## src/rtl/rr_arb8_pkg.sv

```systemverilog
// ============================================================================
// Module      : rr_arb8_pkg
// Description : Shared state encoding and requester count for rr_arb8.
// Revision    : 1.0
// ============================================================================
`default_nettype none

package rr_arb8_pkg;

    localparam int N_REQ   = 8;
    localparam int IDX_W   = 3;
    localparam int HOLD_W  = 8;

    typedef enum logic [0:0] {
        ST_IDLE  = 1'b0,
        ST_GRANT = 1'b1
    } arb_state_t;

    function automatic logic [N_REQ-1:0] onehot8(input logic [IDX_W-1:0] idx);
        return N_REQ'(1) << idx;
    endfunction

endpackage

`default_nettype wire

```

## src/rtl/rr_arb8_prio_enc8_rr.sv

```systemverilog
// ============================================================================
// Module      : prio_enc8_rr
// Description : Rotated priority encoder; first set request at or above ptr.
// Revision    : 1.0
// ============================================================================
`default_nettype none

module prio_enc8_rr
    import rr_arb8_pkg::*;
(
    input  logic [N_REQ-1:0] req_i,
    input  logic [IDX_W-1:0] ptr_i,
    output logic [IDX_W-1:0] winner_o,
    output logic             any_valid_o
);

    // Scan from the farthest offset down so the nearest set bit is written last.
    always_comb begin
        logic [IDX_W-1:0] idx;
        winner_o    = '0;
        any_valid_o = |req_i;
        for (int i = N_REQ - 1; i >= 0; i--) begin
            idx = ptr_i + IDX_W'(i);
            if (req_i[idx]) begin
                winner_o = idx;
            end
        end
    end

endmodule

`default_nettype wire

```

## src/rtl/rr_arb8.sv

```systemverilog
// ============================================================================
// Module      : rr_arb8
// Description : 8-way round-robin arbiter with hold limit and timeout pulse.
// Revision    : 1.0
// ============================================================================
`default_nettype none

module rr_arb8
    import rr_arb8_pkg::*;
#(
    parameter int MAX_HOLD = 16
) (
    input  logic             clk_i,
    input  logic             rst_i,
    input  logic [N_REQ-1:0] req_i,
    input  logic             done_i,
    output logic [N_REQ-1:0] grant_o,
    output logic [IDX_W-1:0] grant_idx_o,
    output logic             grant_valid_o,
    output logic             timeout_o
);

    localparam logic [HOLD_W-1:0] HOLD_LAST = HOLD_W'(MAX_HOLD - 1);

    arb_state_t        state_q,  state_d;
    logic [IDX_W-1:0]  ptr_q,    ptr_d;
    logic [HOLD_W-1:0] hold_q,   hold_d;
    logic [N_REQ-1:0]  grant_q,  grant_d;
    logic [IDX_W-1:0]  idx_q,    idx_d;
    logic              valid_q,  valid_d;
    logic              tmo_q,    tmo_d;

    logic [IDX_W-1:0]  enc_winner;
    logic              enc_any;
    logic              hold_hit;
    logic              holder_drop;

    prio_enc8_rr u_enc (
        .req_i       (req_i),
        .ptr_i       (ptr_q),
        .winner_o    (enc_winner),
        .any_valid_o (enc_any)
    );

    assign hold_hit    = (hold_q == HOLD_LAST);
    assign holder_drop = ~req_i[idx_q];

    always_comb begin
        state_d = state_q;
        ptr_d   = ptr_q;
        hold_d  = hold_q;
        grant_d = grant_q;
        idx_d   = idx_q;
        valid_d = valid_q;
        tmo_d   = 1'b0;

        case (state_q)
            ST_IDLE: begin
                if (enc_any) begin
                    state_d = ST_GRANT;
                    grant_d = onehot8(enc_winner);
                    idx_d   = enc_winner;
                    valid_d = 1'b1;
                    ptr_d   = enc_winner + IDX_W'(1);
                    hold_d  = '0;
                end
            end
            ST_GRANT: begin
                if (done_i || holder_drop || hold_hit) begin
                    state_d = ST_IDLE;
                    grant_d = '0;
                    idx_d   = '0;
                    valid_d = 1'b0;
                    hold_d  = '0;
                    // Pulse only when the limit is the sole reason for release.
                    tmo_d   = hold_hit && !done_i && !holder_drop;
                end else begin
                    hold_d  = hold_q + HOLD_W'(1);
                end
            end
            default: begin
                state_d = ST_IDLE;
                grant_d = '0;
                idx_d   = '0;
                valid_d = 1'b0;
                hold_d  = '0;
            end
        endcase
    end

    always_ff @(posedge clk_i or posedge rst_i) begin
        if (rst_i) begin
            state_q <= ST_IDLE;
            ptr_q   <= '0;
            hold_q  <= '0;
            grant_q <= '0;
            idx_q   <= '0;
            valid_q <= 1'b0;
            tmo_q   <= 1'b0;
        end else begin
            state_q <= state_d;
            ptr_q   <= ptr_d;
            hold_q  <= hold_d;
            grant_q <= grant_d;
            idx_q   <= idx_d;
            valid_q <= valid_d;
            tmo_q   <= tmo_d;
        end
    end

    assign grant_o       = grant_q;
    assign grant_idx_o   = idx_q;
    assign grant_valid_o = valid_q;
    assign timeout_o     = tmo_q;

endmodule

`default_nettype wire

```

## config.mk

```make
export PLATFORM = asap7
export DESIGN_NAME = rr_arb8
export DESIGN_NICKNAME = d
export VERILOG_FILES = /design/src/rtl/rr_arb8_pkg.sv /design/src/rtl/rr_arb8_prio_enc8_rr.sv /design/src/rtl/rr_arb8.sv
export SDC_FILE = /design/constraint.sdc
export NUM_CORES = 1
export LEC_CHECK = 0
export BUFFER_PORTS_ARGS = -buffer_cell BUFx2_ASAP7_75t_R
export CORE_MARGIN = 1
export CORE_UTILIZATION = 56
export CORNER = WC
export CTS_CLUSTER_DIAMETER = 40
export DETAILED_ROUTE_END_ITERATION = 12
export GPL_TIMING_DRIVEN = 0
export PLACE_DENSITY = 0.77
export SYNTH_ARGS = -nofsm -noshare
export SYNTH_HDL_FRONTEND = slang
export SYNTH_SLANG_ARGS = --single-unit
```

## constraint.sdc

```tcl
# times in ps, capacitances in fF
create_clock -name clk_i -period 1559 [get_ports clk_i]
set_input_delay 155.9 -clock clk_i [delete_from_list [all_inputs] [get_ports clk_i]]
set_output_delay 155.9 -clock clk_i [all_outputs]
set_load 10 [all_outputs]
```

==> impl_metrics.csv, run 1 <==
group,metric,value,unit
run_status,status,"complete, no violations",
detailed_routing,dr_wl_m4,40,um
logic_synthesis,synth_top_cell_by_area,"DFFASRHQNx1",
timing,hold_viol,0,
timing,skew,8.50,ps
logic_synthesis,synth.cell_area,31.4,um2
worst_setup_path,worstPathArrival,781,ps
finish,fill_cells,326,
power_and_ir_drop,vdd_drop_max,0.00120,V
detailed_routing,drc,0,
floorplan,die_area,89.9,um2
min_path,holdCritPathClass,"flip-flop to flip-flop",
finish,nets,315,
power_and_ir_drop,swShare,47.9,%
power_and_ir_drop,p_sw,76.3,uW
logic_synthesis,synth_area_leaders,"DFFASRHQNx1 (30%), OA211x2 (7.4%), NAND2x1 (6.7%), AO21x1 (5.0%), AND2x2 (4.7%)",
logic_synthesis,synth_xor_area_share,3.58,%
timing,setup_viol,0,
worst_setup_path,cpMostUsedCell,"OA211x2",
detailed_routing,via_per_inst,6.82,
cts,cts_root_buffer,"BUFx2",
timing,layout_setup_ws,863,ps
finish,drive_gt1_share,34.7,%
timing,final.period_utilization,44.6,%
logic_synthesis,yosysTopAreaCellShare,30.2,%
cts,cts_sinks,25,
logic_synthesis,ys_types,31,
detailed_routing,postRouteAntennaNets,0,
finish,multiInputGateArea,18.8,um2
logic_synthesis,synth.most_common_cell,"INVx1",
place,io_buffers,23,
grt,grt_first_pass_wirelength,985,um
grt,gr-total-overflow,0,
logic_synthesis,synth_ff_type,"DFFASRHQNx1",
cts,cts_tree,"done",
power_and_ir_drop,pwr-share-seq,12.3,%
grt,grt_max_degree,16,
floorplan,rows,27,
place,pre_cts_ws,836,ps
detailed_routing,wl_m2,215,um
worst_setup_path,cp_max_fo,10,
detailed_routing,drt-initial-drc-count,46,
logic_synthesis,yosysSeqAreaShare,30.2,%
cts,cts_setup_buffers,0,
cts,path_clk_slew,69,ps
worst_setup_path,cp-start-kind,"flip-flop",
logic_synthesis,async_reset_ff_share,100,%
cts,cts-resized-gates,0,
cts,cts_hold_buf,0,
power_and_ir_drop,leakage,0.357,uW
cts,clock_latency,75,ps
detailed_routing,wl,590,um
floorplan,pin_count,24,
worst_setup_path,cpPeakStageDelay,125,ps
timing,max_freq,1440,MHz
logic_synthesis,ys_ff_latch,25,
timing,maxSlewHeadroom,65.3,%
timing,rsz0062_at_grt,"false",
logic_synthesis,synth_compound_area_share,27.7,%
worst_setup_path,crit_type,"flip-flop to flip-flop",
floorplan,initial_core_util,57.7,%
cts,clk_path_buf_depth,2,
worst_setup_path,cp-end-kind,"flip-flop",
logic_synthesis,syn_avg_cell_area,0.125,um2
detailed_routing,drtPass1Iterations,4,
floorplan,core,54.3,um2
worst_setup_path,slowest_stage,"DFFASRHQNx1",
place,place_congestion,0.564,
finish,diodes,0,
cts,h-tree-depth,1,
detailed_routing,routedWlPerCell,1.65,um
logic_synthesis,synth_adder_area_share,0,%
logic_synthesis,synth_common_cells,"INVx1 (27), DFFASRHQNx1 (25), NAND2x1 (24)",
timing,drv_slew,0,
grt,grt.total_usage,8.41,%
cts,cts_buffers,3,
finish,regArea,9.48,um2
timing,fin_tns_setup,0,ps
worst_setup_path,worstPathRequired,1644,ps
power_and_ir_drop,combPwrFrac,83.6,%
grt,grt_pass1_vias,2267,
logic_synthesis,yosys_warnings,1,
power_and_ir_drop,power.share.clock,4.0,%
floorplan,die_h,9.48,um
detailed_routing,vias,2436,
finish,syn2layout_area_growth,15.6,%
place,dpl.hpwl,480,um
power_and_ir_drop,p_int,82.7,uW
detailed_routing,wl_m3,313,um
floorplan,die_width,9.48,um
logic_synthesis,synth_cells,250,
run,cap_violations,0,
worst_setup_path,crit_chain,"BUFx12f -> INVx1 -> AOI211x1 -> OR3x1 -> AND2x2 -> OA211x2 -> OA211x2 -> OA22x2 -> OR4x1 -> OA211x2 -> BUFx6f",
power_and_ir_drop,p_per_area,4390,nW/um2
logic_synthesis,synth-simple-area-share,28.6,%
timing,tightest_slew,111,ps
timing,min_period,696,ps
logic_synthesis,synth_comb_area_leader,"simple AND/OR/NAND/NOR gates",
-- state kept, by name, indices dropped and copies added, names as in the netlist --
name           cells
ptr_q              3
grant_idx_o        3
timeout_o          1
state_q            1
grant_o            8
hold_q             8
grant_valid_o      1
-- critical path, delay by kind of cell, from the launching register on --
| family | cells | cell delay, ps |
|---|---|---|
| flops | 1 | 125 |
| compound gates | 5 | 279 |
| simple gates | 3 | 174 |
| buf+inv | 3 | 125 |
-- placed cells by master, fill, tap and decap left out, types with 6 or more instances in the layout --
cell and count:
AO21x1 18, BUFx2 38, NOR2x1 11, OA21x2 8
OA211x2 20, OAI21x1 7, INVx1 27, AO32x1 6
AND4x1 11, TIEHIx1 25, OR3x1 17, NAND2x1 24
AND2x2 17, DFFASRHQNx1 25
-- cell families after synthesis --
kind of cell	after synthesis
compound gates	75
simple gates	97
flops	25
other cells	1
xor+xnor	7
buf+inv	45
-- final timing paths --
kind	cells after the start	slack, ps	from	end
max in group asynchronous	3	1375	rst_i	grant_idx_o[2]
worst max-delay path	11	863	ptr_q[1]	ptr_q[2]
worst min register to register	1	83	grant_o[7]	grant_o[7]
worst max register to register	11	863	ptr_q[1]	ptr_q[2]
worst min-delay path	1	83	grant_o[7]	grant_o[7]
min in group asynchronous	2	88	rst_i	grant_o[7]
-- area by class of cell --
class	count	share of cell area [%]
multi-input combinational	179	51.7
sequential	25	26.1
timing repair buffer	25	5.43
buffer	17	5.07
tap	54	4.34
inverter	28	3.42
tie	25	3.02
clock buffer	3	0.603
clock inverter	1	0.241
-- routing by layer --
layer | global-route usage [%] | vias up | share of wire (%)
M7 | 0 | - | 0
M6 | 0 | 0 | 0
M5 | 2.88 | 0 | 3.6
M4 | 1.42 | 24 | 6.8
M3 | 18.9 | 132 | 53
M2 | 17.4 | 1314 | 36
M1 | - | 966 | -
-- per-stage QoR --
stage	total power (uW)	hold slack, ps	instance area, um2	util (%)	cells
6_report	159	82.7	36.3	66.7	357
5_1_grt	165	85.7	36.3	66.7	357
4_1_cts	159	83.2	36.3	66.7	357
3_5_place_dp	152	84.2	36.0	66.2	353
3_3_place_gp	152	84.7	35.7	65.6	351
2_1_floorplan	138	79.3	32.4	-	274
-- power groups by stage --
stage               Sequential, uW  Combinational (uW)  Clock, uW
CTS                           19.7                 133       6.58
global route                  19.8                 138       6.90
floorplan                     19.7                 118          0
detailed placement            20.0                 132          0
finish                        19.6                 133       6.43
global placement              20.0                 132          0
No activity file was read; power rests on OpenSTA's default activity.
==> run 2: changes to the inputs <==
- CORE_UTILIZATION: 56 -> 54
- clock period: 1559 -> 574 ps (I/O delays scaled with it)
==> impl_metrics.csv, run 2 (same netlist as run 1, synthesis figures left out) <==
group,metric,value,unit
run_status,status,"finished, violations left",
run_status,violations,"negative setup slack",
worst_setup_path,cp-end-kind,"flip-flop",
cts,cts_sinks,25,
detailed_routing,drc,0,
cts,h-tree-depth,1,
finish,syn2layout_area_growth,22.5,%
worst_setup_path,cp-start-kind,"flip-flop",
place,io_buffers,23,
grt,grt_first_pass_wirelength,1.08,mm
timing,min_period,645,ps
worst_setup_path,cpPeakStageDelay,105,ps
worst_setup_path,critical_path_buf_inv_count,3,
grt,grt_pass1_vias,2421,
timing,skew,7.72,ps
grt,grt_max_degree,14,
finish,nets,331,
timing,rsz0062_at_grt,"true",
worst_setup_path,slowest_stage,"DFFASRHQNx1",
grt,gr-total-overflow,0,
place,post-place-cells,353,
power_and_ir_drop,leakage,0.397,uW
timing,maxSlewHeadroom,60.2,%
timing,drv_slew,0,
power_and_ir_drop,p_total,499,uW
place,place_congestion,0.588,
detailed_routing,drtPass1Iterations,4,
timing,max_freq,1550,MHz
detailed_routing,via_per_inst,6.97,
detailed_routing,vias,2598,
place,pre_cts_ws,-121,ps
finish,mostFrequentLayoutCells,"BUFx2 (43), DFFASRHQNx1 (25), TIEHIx1 (25)",
cts,cts_root_buffer,"BUFx2",
timing,layout_setup_ws,-71.1,ps
detailed_routing,routedWlPerCell,1.73,um
finish,layoutNonFillerInstCount,373,
timing,hold_slack,0.134,ps
floorplan,rows,27,
power_and_ir_drop,vdd_drop_max,0.00319,V
run,cap_violations,0,
worst_setup_path,cpMostUsedCell,"OA211x2",
floorplan,pin_count,24,
finish,fill_cells,290,
worst_setup_path,cp_max_fo,8,
timing,setup_viol,14,
cts,cts_tree,"done",
cts,path_clk_slew,61,ps
detailed_routing,postRouteAntennaNets,0,
timing,final.period_utilization,112,%
finish,regArea,9.48,um2
timing,hold_viol,0,
power_and_ir_drop,p_per_area,13000,nW/um2
worst_setup_path,worstPathArrival,695,ps
grt,grt.total_usage,9.08,%
worst_setup_path,cp_top_family,"compound AO/OA/AOI/OAI gates",
cts,cts_buffers,3,
detailed_routing,wl,644,um
worst_setup_path,crit_type,"flip-flop to flip-flop",
timing,tightest_slew,127,ps
floorplan,die_area,92.5,um2
cts,cts_hold_buf,0,
detailed_routing,drt-initial-drc-count,70,
min_path,holdCritPathClass,"input pin to async pin",
finish,drive_gt1_share,41.4,%
timing,fin_tns_setup,-690,ps
place,dpl.hpwl,486,um
finish,diodes,0,
worst_setup_path,crit_chain,"BUFx12 -> BUFx6f -> NAND2x1 -> OA211x2 -> OR3x1 -> AND2x2 -> OA211x2 -> OA211x2 -> OA22x2 -> OR4x1 -> BUFx3 -> OAI21x1",
floorplan,die_h,9.62,um
cts,clock_latency,72,ps
finish,multiInputGateArea,19.2,um2
floorplan,core,55.1,um2
cts,clk_path_buf_depth,2,
worst_setup_path,worstPathRequired,624,ps
floorplan,die_width,9.62,um
finish,layout_commonest_cell,"BUFx2",
floorplan,initial_core_util,56.9,%
-- run 2: cell types whose count changed in the layout (fill, tap and decap cells not counted), sizes merged --
cell	previous run	this run
BUF	45	62
INV	29	28
-- run 2: report_power, final --
| group | switching, uW | internal [uW] | leakage [uW] |
|---|---|---|---|
| sequential | 7.15 | 46.0 | 0.0509 |
| combinational | 211 | 218 | 0.342 |
| clock | 11.0 | 5.54 | 0.00377 |
-- run 2: routing by layer --
metal	routed length (um)	track usage [%]	up-vias
M4	49	1.60	29
M6	0	0	0
M3	339	19.8	149
M7	0	0	-
M2	232	19.5	1423
M1	-	-	997
M5	22	2.91	0
-- run 2: timing repair --
item / CTS / global route
cloned: 1 / 0
endpoints found under the setup margin: 14 / 16
setup buffers: 13 / 6
gates resized for setup: 15 / 7
pin swaps: 20 / 21
-- run 2: cell type report --
class                           count  share of cell area [%]
Multi-Input combinational cell    179                    50.0
Sequential cell                    25                    24.7
Timing Repair Buffer               45                    10.4
Tap cell                           54                    4.10
Buffer                             13                    3.83
Inverter                           28                    3.41
Tie cell                           25                    2.85
Clock buffer                        4                   0.759
-- run 2: metrics by stage --
step / util, % / area [um2]
3_5_place_dp: 65.5 / 36.1
2_1_floorplan: - / 32.6
5_1_grt: 69.7 / 38.4
4_1_cts: 69.0 / 38.0
3_3_place_gp: 65.0 / 35.8
6_report: 69.7 / 38.4
-- run 2: worst paths after layout --
path	start	end	slack [ps]	depth (start not counted)
max	ptr_q[1]	grant_o[7]	-71	12
min	rst_i	grant_o[1]	0.1	2
max reg2reg	ptr_q[1]	grant_o[7]	-71	12
min reg2reg	grant_o[7]	grant_o[7]	81	1
max in group asynchronous	rst_i	grant_idx_o[2]	476	3
min in group clk_i	done_i	timeout_o	42	4
==> run 3: changes to the inputs <==
- CORE_UTILIZATION: 54 -> 56
- REMOVE_ABC_BUFFERS: default -> 1
- clock period: 574 -> 735 ps (I/O delays scaled with it)
==> impl_metrics.csv, run 3 (same netlist as run 1, synthesis figures left out) <==
group,metric,value,unit
detailed_routing,drt-initial-drc-count,49,
cts,clock_latency,78,ps
finish,fill_cells,319,
cts,cts_root_buffer,"BUFx2",
timing,drv_slew,0,
worst_setup_path,cp-start-kind,"flip-flop",
floorplan,die_width,9.48,um
timing,min_period,700,ps
detailed_routing,drc,0,
finish,regArea,9.48,um2
timing,setup_viol,0,
floorplan,die_h,9.48,um
power_and_ir_drop,p_int,160,uW
run,cap_violations,0,
finish,nets,305,
cts,cts_buffers,3,
grt,grt_max_degree,16,
cts,cts-resized-gates,0,
cts,cts_hold_buf,0,
timing,skew,12.1,ps
finish,mostFrequentLayoutCells,"INVx1 (27), BUFx2 (27), DFFASRHQNx1 (25), TIEHIx1 (25), NAND2x1 (24)",
place,dpl.hpwl,452,um
finish,drive_gt1_share,32.4,%
power_and_ir_drop,p_per_area,9010,nW/um2
timing,maxSlewHeadroom,53.0,%
detailed_routing,routedWlPerCell,1.69,um
power_and_ir_drop,combPwrFrac,82.0,%
detailed_routing,via_per_inst,6.98,
detailed_routing,drtPass1Iterations,4,
finish,multiInputGateArea,18.8,um2
finish,syn2layout_area_growth,12.3,%
detailed_routing,vias,2421,
finish,layoutNonFillerInstCount,347,
cts,clk_path_buf_depth,2,
power_and_ir_drop,pwr-share-seq,13.6,%
worst_setup_path,cp_max_fo,13,
floorplan,pin_count,24,
detailed_routing,postRouteAntennaNets,0,
place,post-place-cells,338,
place,io_buffers,23,
grt,grt_first_pass_wirelength,975,um
worst_setup_path,worstPathRequired,822,ps
worst_setup_path,r2r_cells,11,
worst_setup_path,worstPathArrival,788,ps
timing,rsz0062_at_grt,"false",
cts,h-tree-depth,1,
floorplan,die_area,89.9,um2
detailed_routing,wl,586,um
cts,cts_sinks,25,
power_and_ir_drop,power.share.clock,4.4,%
worst_setup_path,r2r_slack,35,ps
run_status,status,"complete, no violations",
timing,max_freq,1430,MHz
timing,final.period_utilization,95.3,%
grt,grt.total_usage,8.20,%
floorplan,core,54.3,um2
power_and_ir_drop,leakage,0.334,uW
power_and_ir_drop,p_sw,157,uW
timing,tightest_slew,150,ps
worst_setup_path,cp-end-kind,"flip-flop",
power_and_ir_drop,vdd_drop_max,0.00210,V
worst_setup_path,crit_type,"flip-flop to flip-flop",
floorplan,initial_core_util,57.7,%
finish,diodes,0,
timing,hold_viol,0,
min_path,holdCritPathClass,"input pin to async pin",
cts,path_clk_slew,74,ps
finish,fin_util,64.8,%
cts,cts_tree,"done",
floorplan,rows,27,
grt,gr-total-overflow,0,
grt,grt_pass1_vias,2236,
place,place_congestion,0.551,
power_and_ir_drop,swShare,49.6,%
[run 3: repair_timing]
item                                    4_1_cts  5_1_grt
endpoints found under the setup margin        4        1
cloned                                        0        0
setup buffers                                 3        2
[run 3: final cells by class]
class | count | area share (%)
clock buffers | 3 | 0.621
clock inverters | 1 | 0.248
inverters | 28 | 3.52
multi-input cells | 179 | 53.3
flip-flops and latches | 25 | 26.9
well taps | 54 | 4.47
tie cells | 25 | 3.10
repair buffers | 32 | 7.86
[run 3: per-stage QoR]
step	TNS (ps)	power (uW)	instance area, um2	hold WS, ps	setup WS (ps)
floorplan	-19.2	265	30.6	79.4	-19.2
global placement	-519	292	33.8	83.9	-83.4
detailed placement	-53.6	297	34.4	84.8	-36.9
CTS	0	314	35.0	7.65	14.6
global route	0	331	35.2	5.82	19.5
finish	0	317	35.2	4.82	34.6
[run 3: metal layers]
metal	wire length [um]	vias to the layer above	track usage, %	part of all wire [%]
M7	0	-	0	0
M6	0	0	0	0
M4	59	14	2.57	10
M3	282	131	15.9	48
M5	7	0	1.15	1.2
M1	-	946	-	-
M2	237	1330	20.2	40
[run 3: power by group through the flow]
stage | Sequential (uW) | Combinational, uW | Clock, uW
3_5_place_dp | 50.9 | 246 | 0
6_report | 43.2 | 260 | 14.0
4_1_cts | 45.2 | 255 | 13.9
2_1_floorplan | 51.4 | 214 | 0
3_3_place_gp | 54.2 | 238 | 0
5_1_grt | 43.8 | 272 | 14.9
[run 3: critical path, stage by stage (launching register included)]
cell	delay [ps]
DFFASRHQNx1	116
BUFx6f	44
BUFx6f	34
NAND2x1	16
OA211x2	63
OR3x1	64
OA21x2	39
OA211x2	53
AO32x1	46
OR3x1	85
OR4x1	79
OA211x2	64
[run 3: path summary, 6_finish.rpt]
kind | startpoint | to
max in group asynchronous | rst_i | grant_idx_o[2]
worst max register to register | ptr_q[1] | ptr_q[2]
worst min-delay path | rst_i | grant_o[1]
min in group clk_i | done_i | timeout_o
worst max-delay path | ptr_q[1] | ptr_q[2]
worst min register to register | grant_o[7] | grant_o[7]
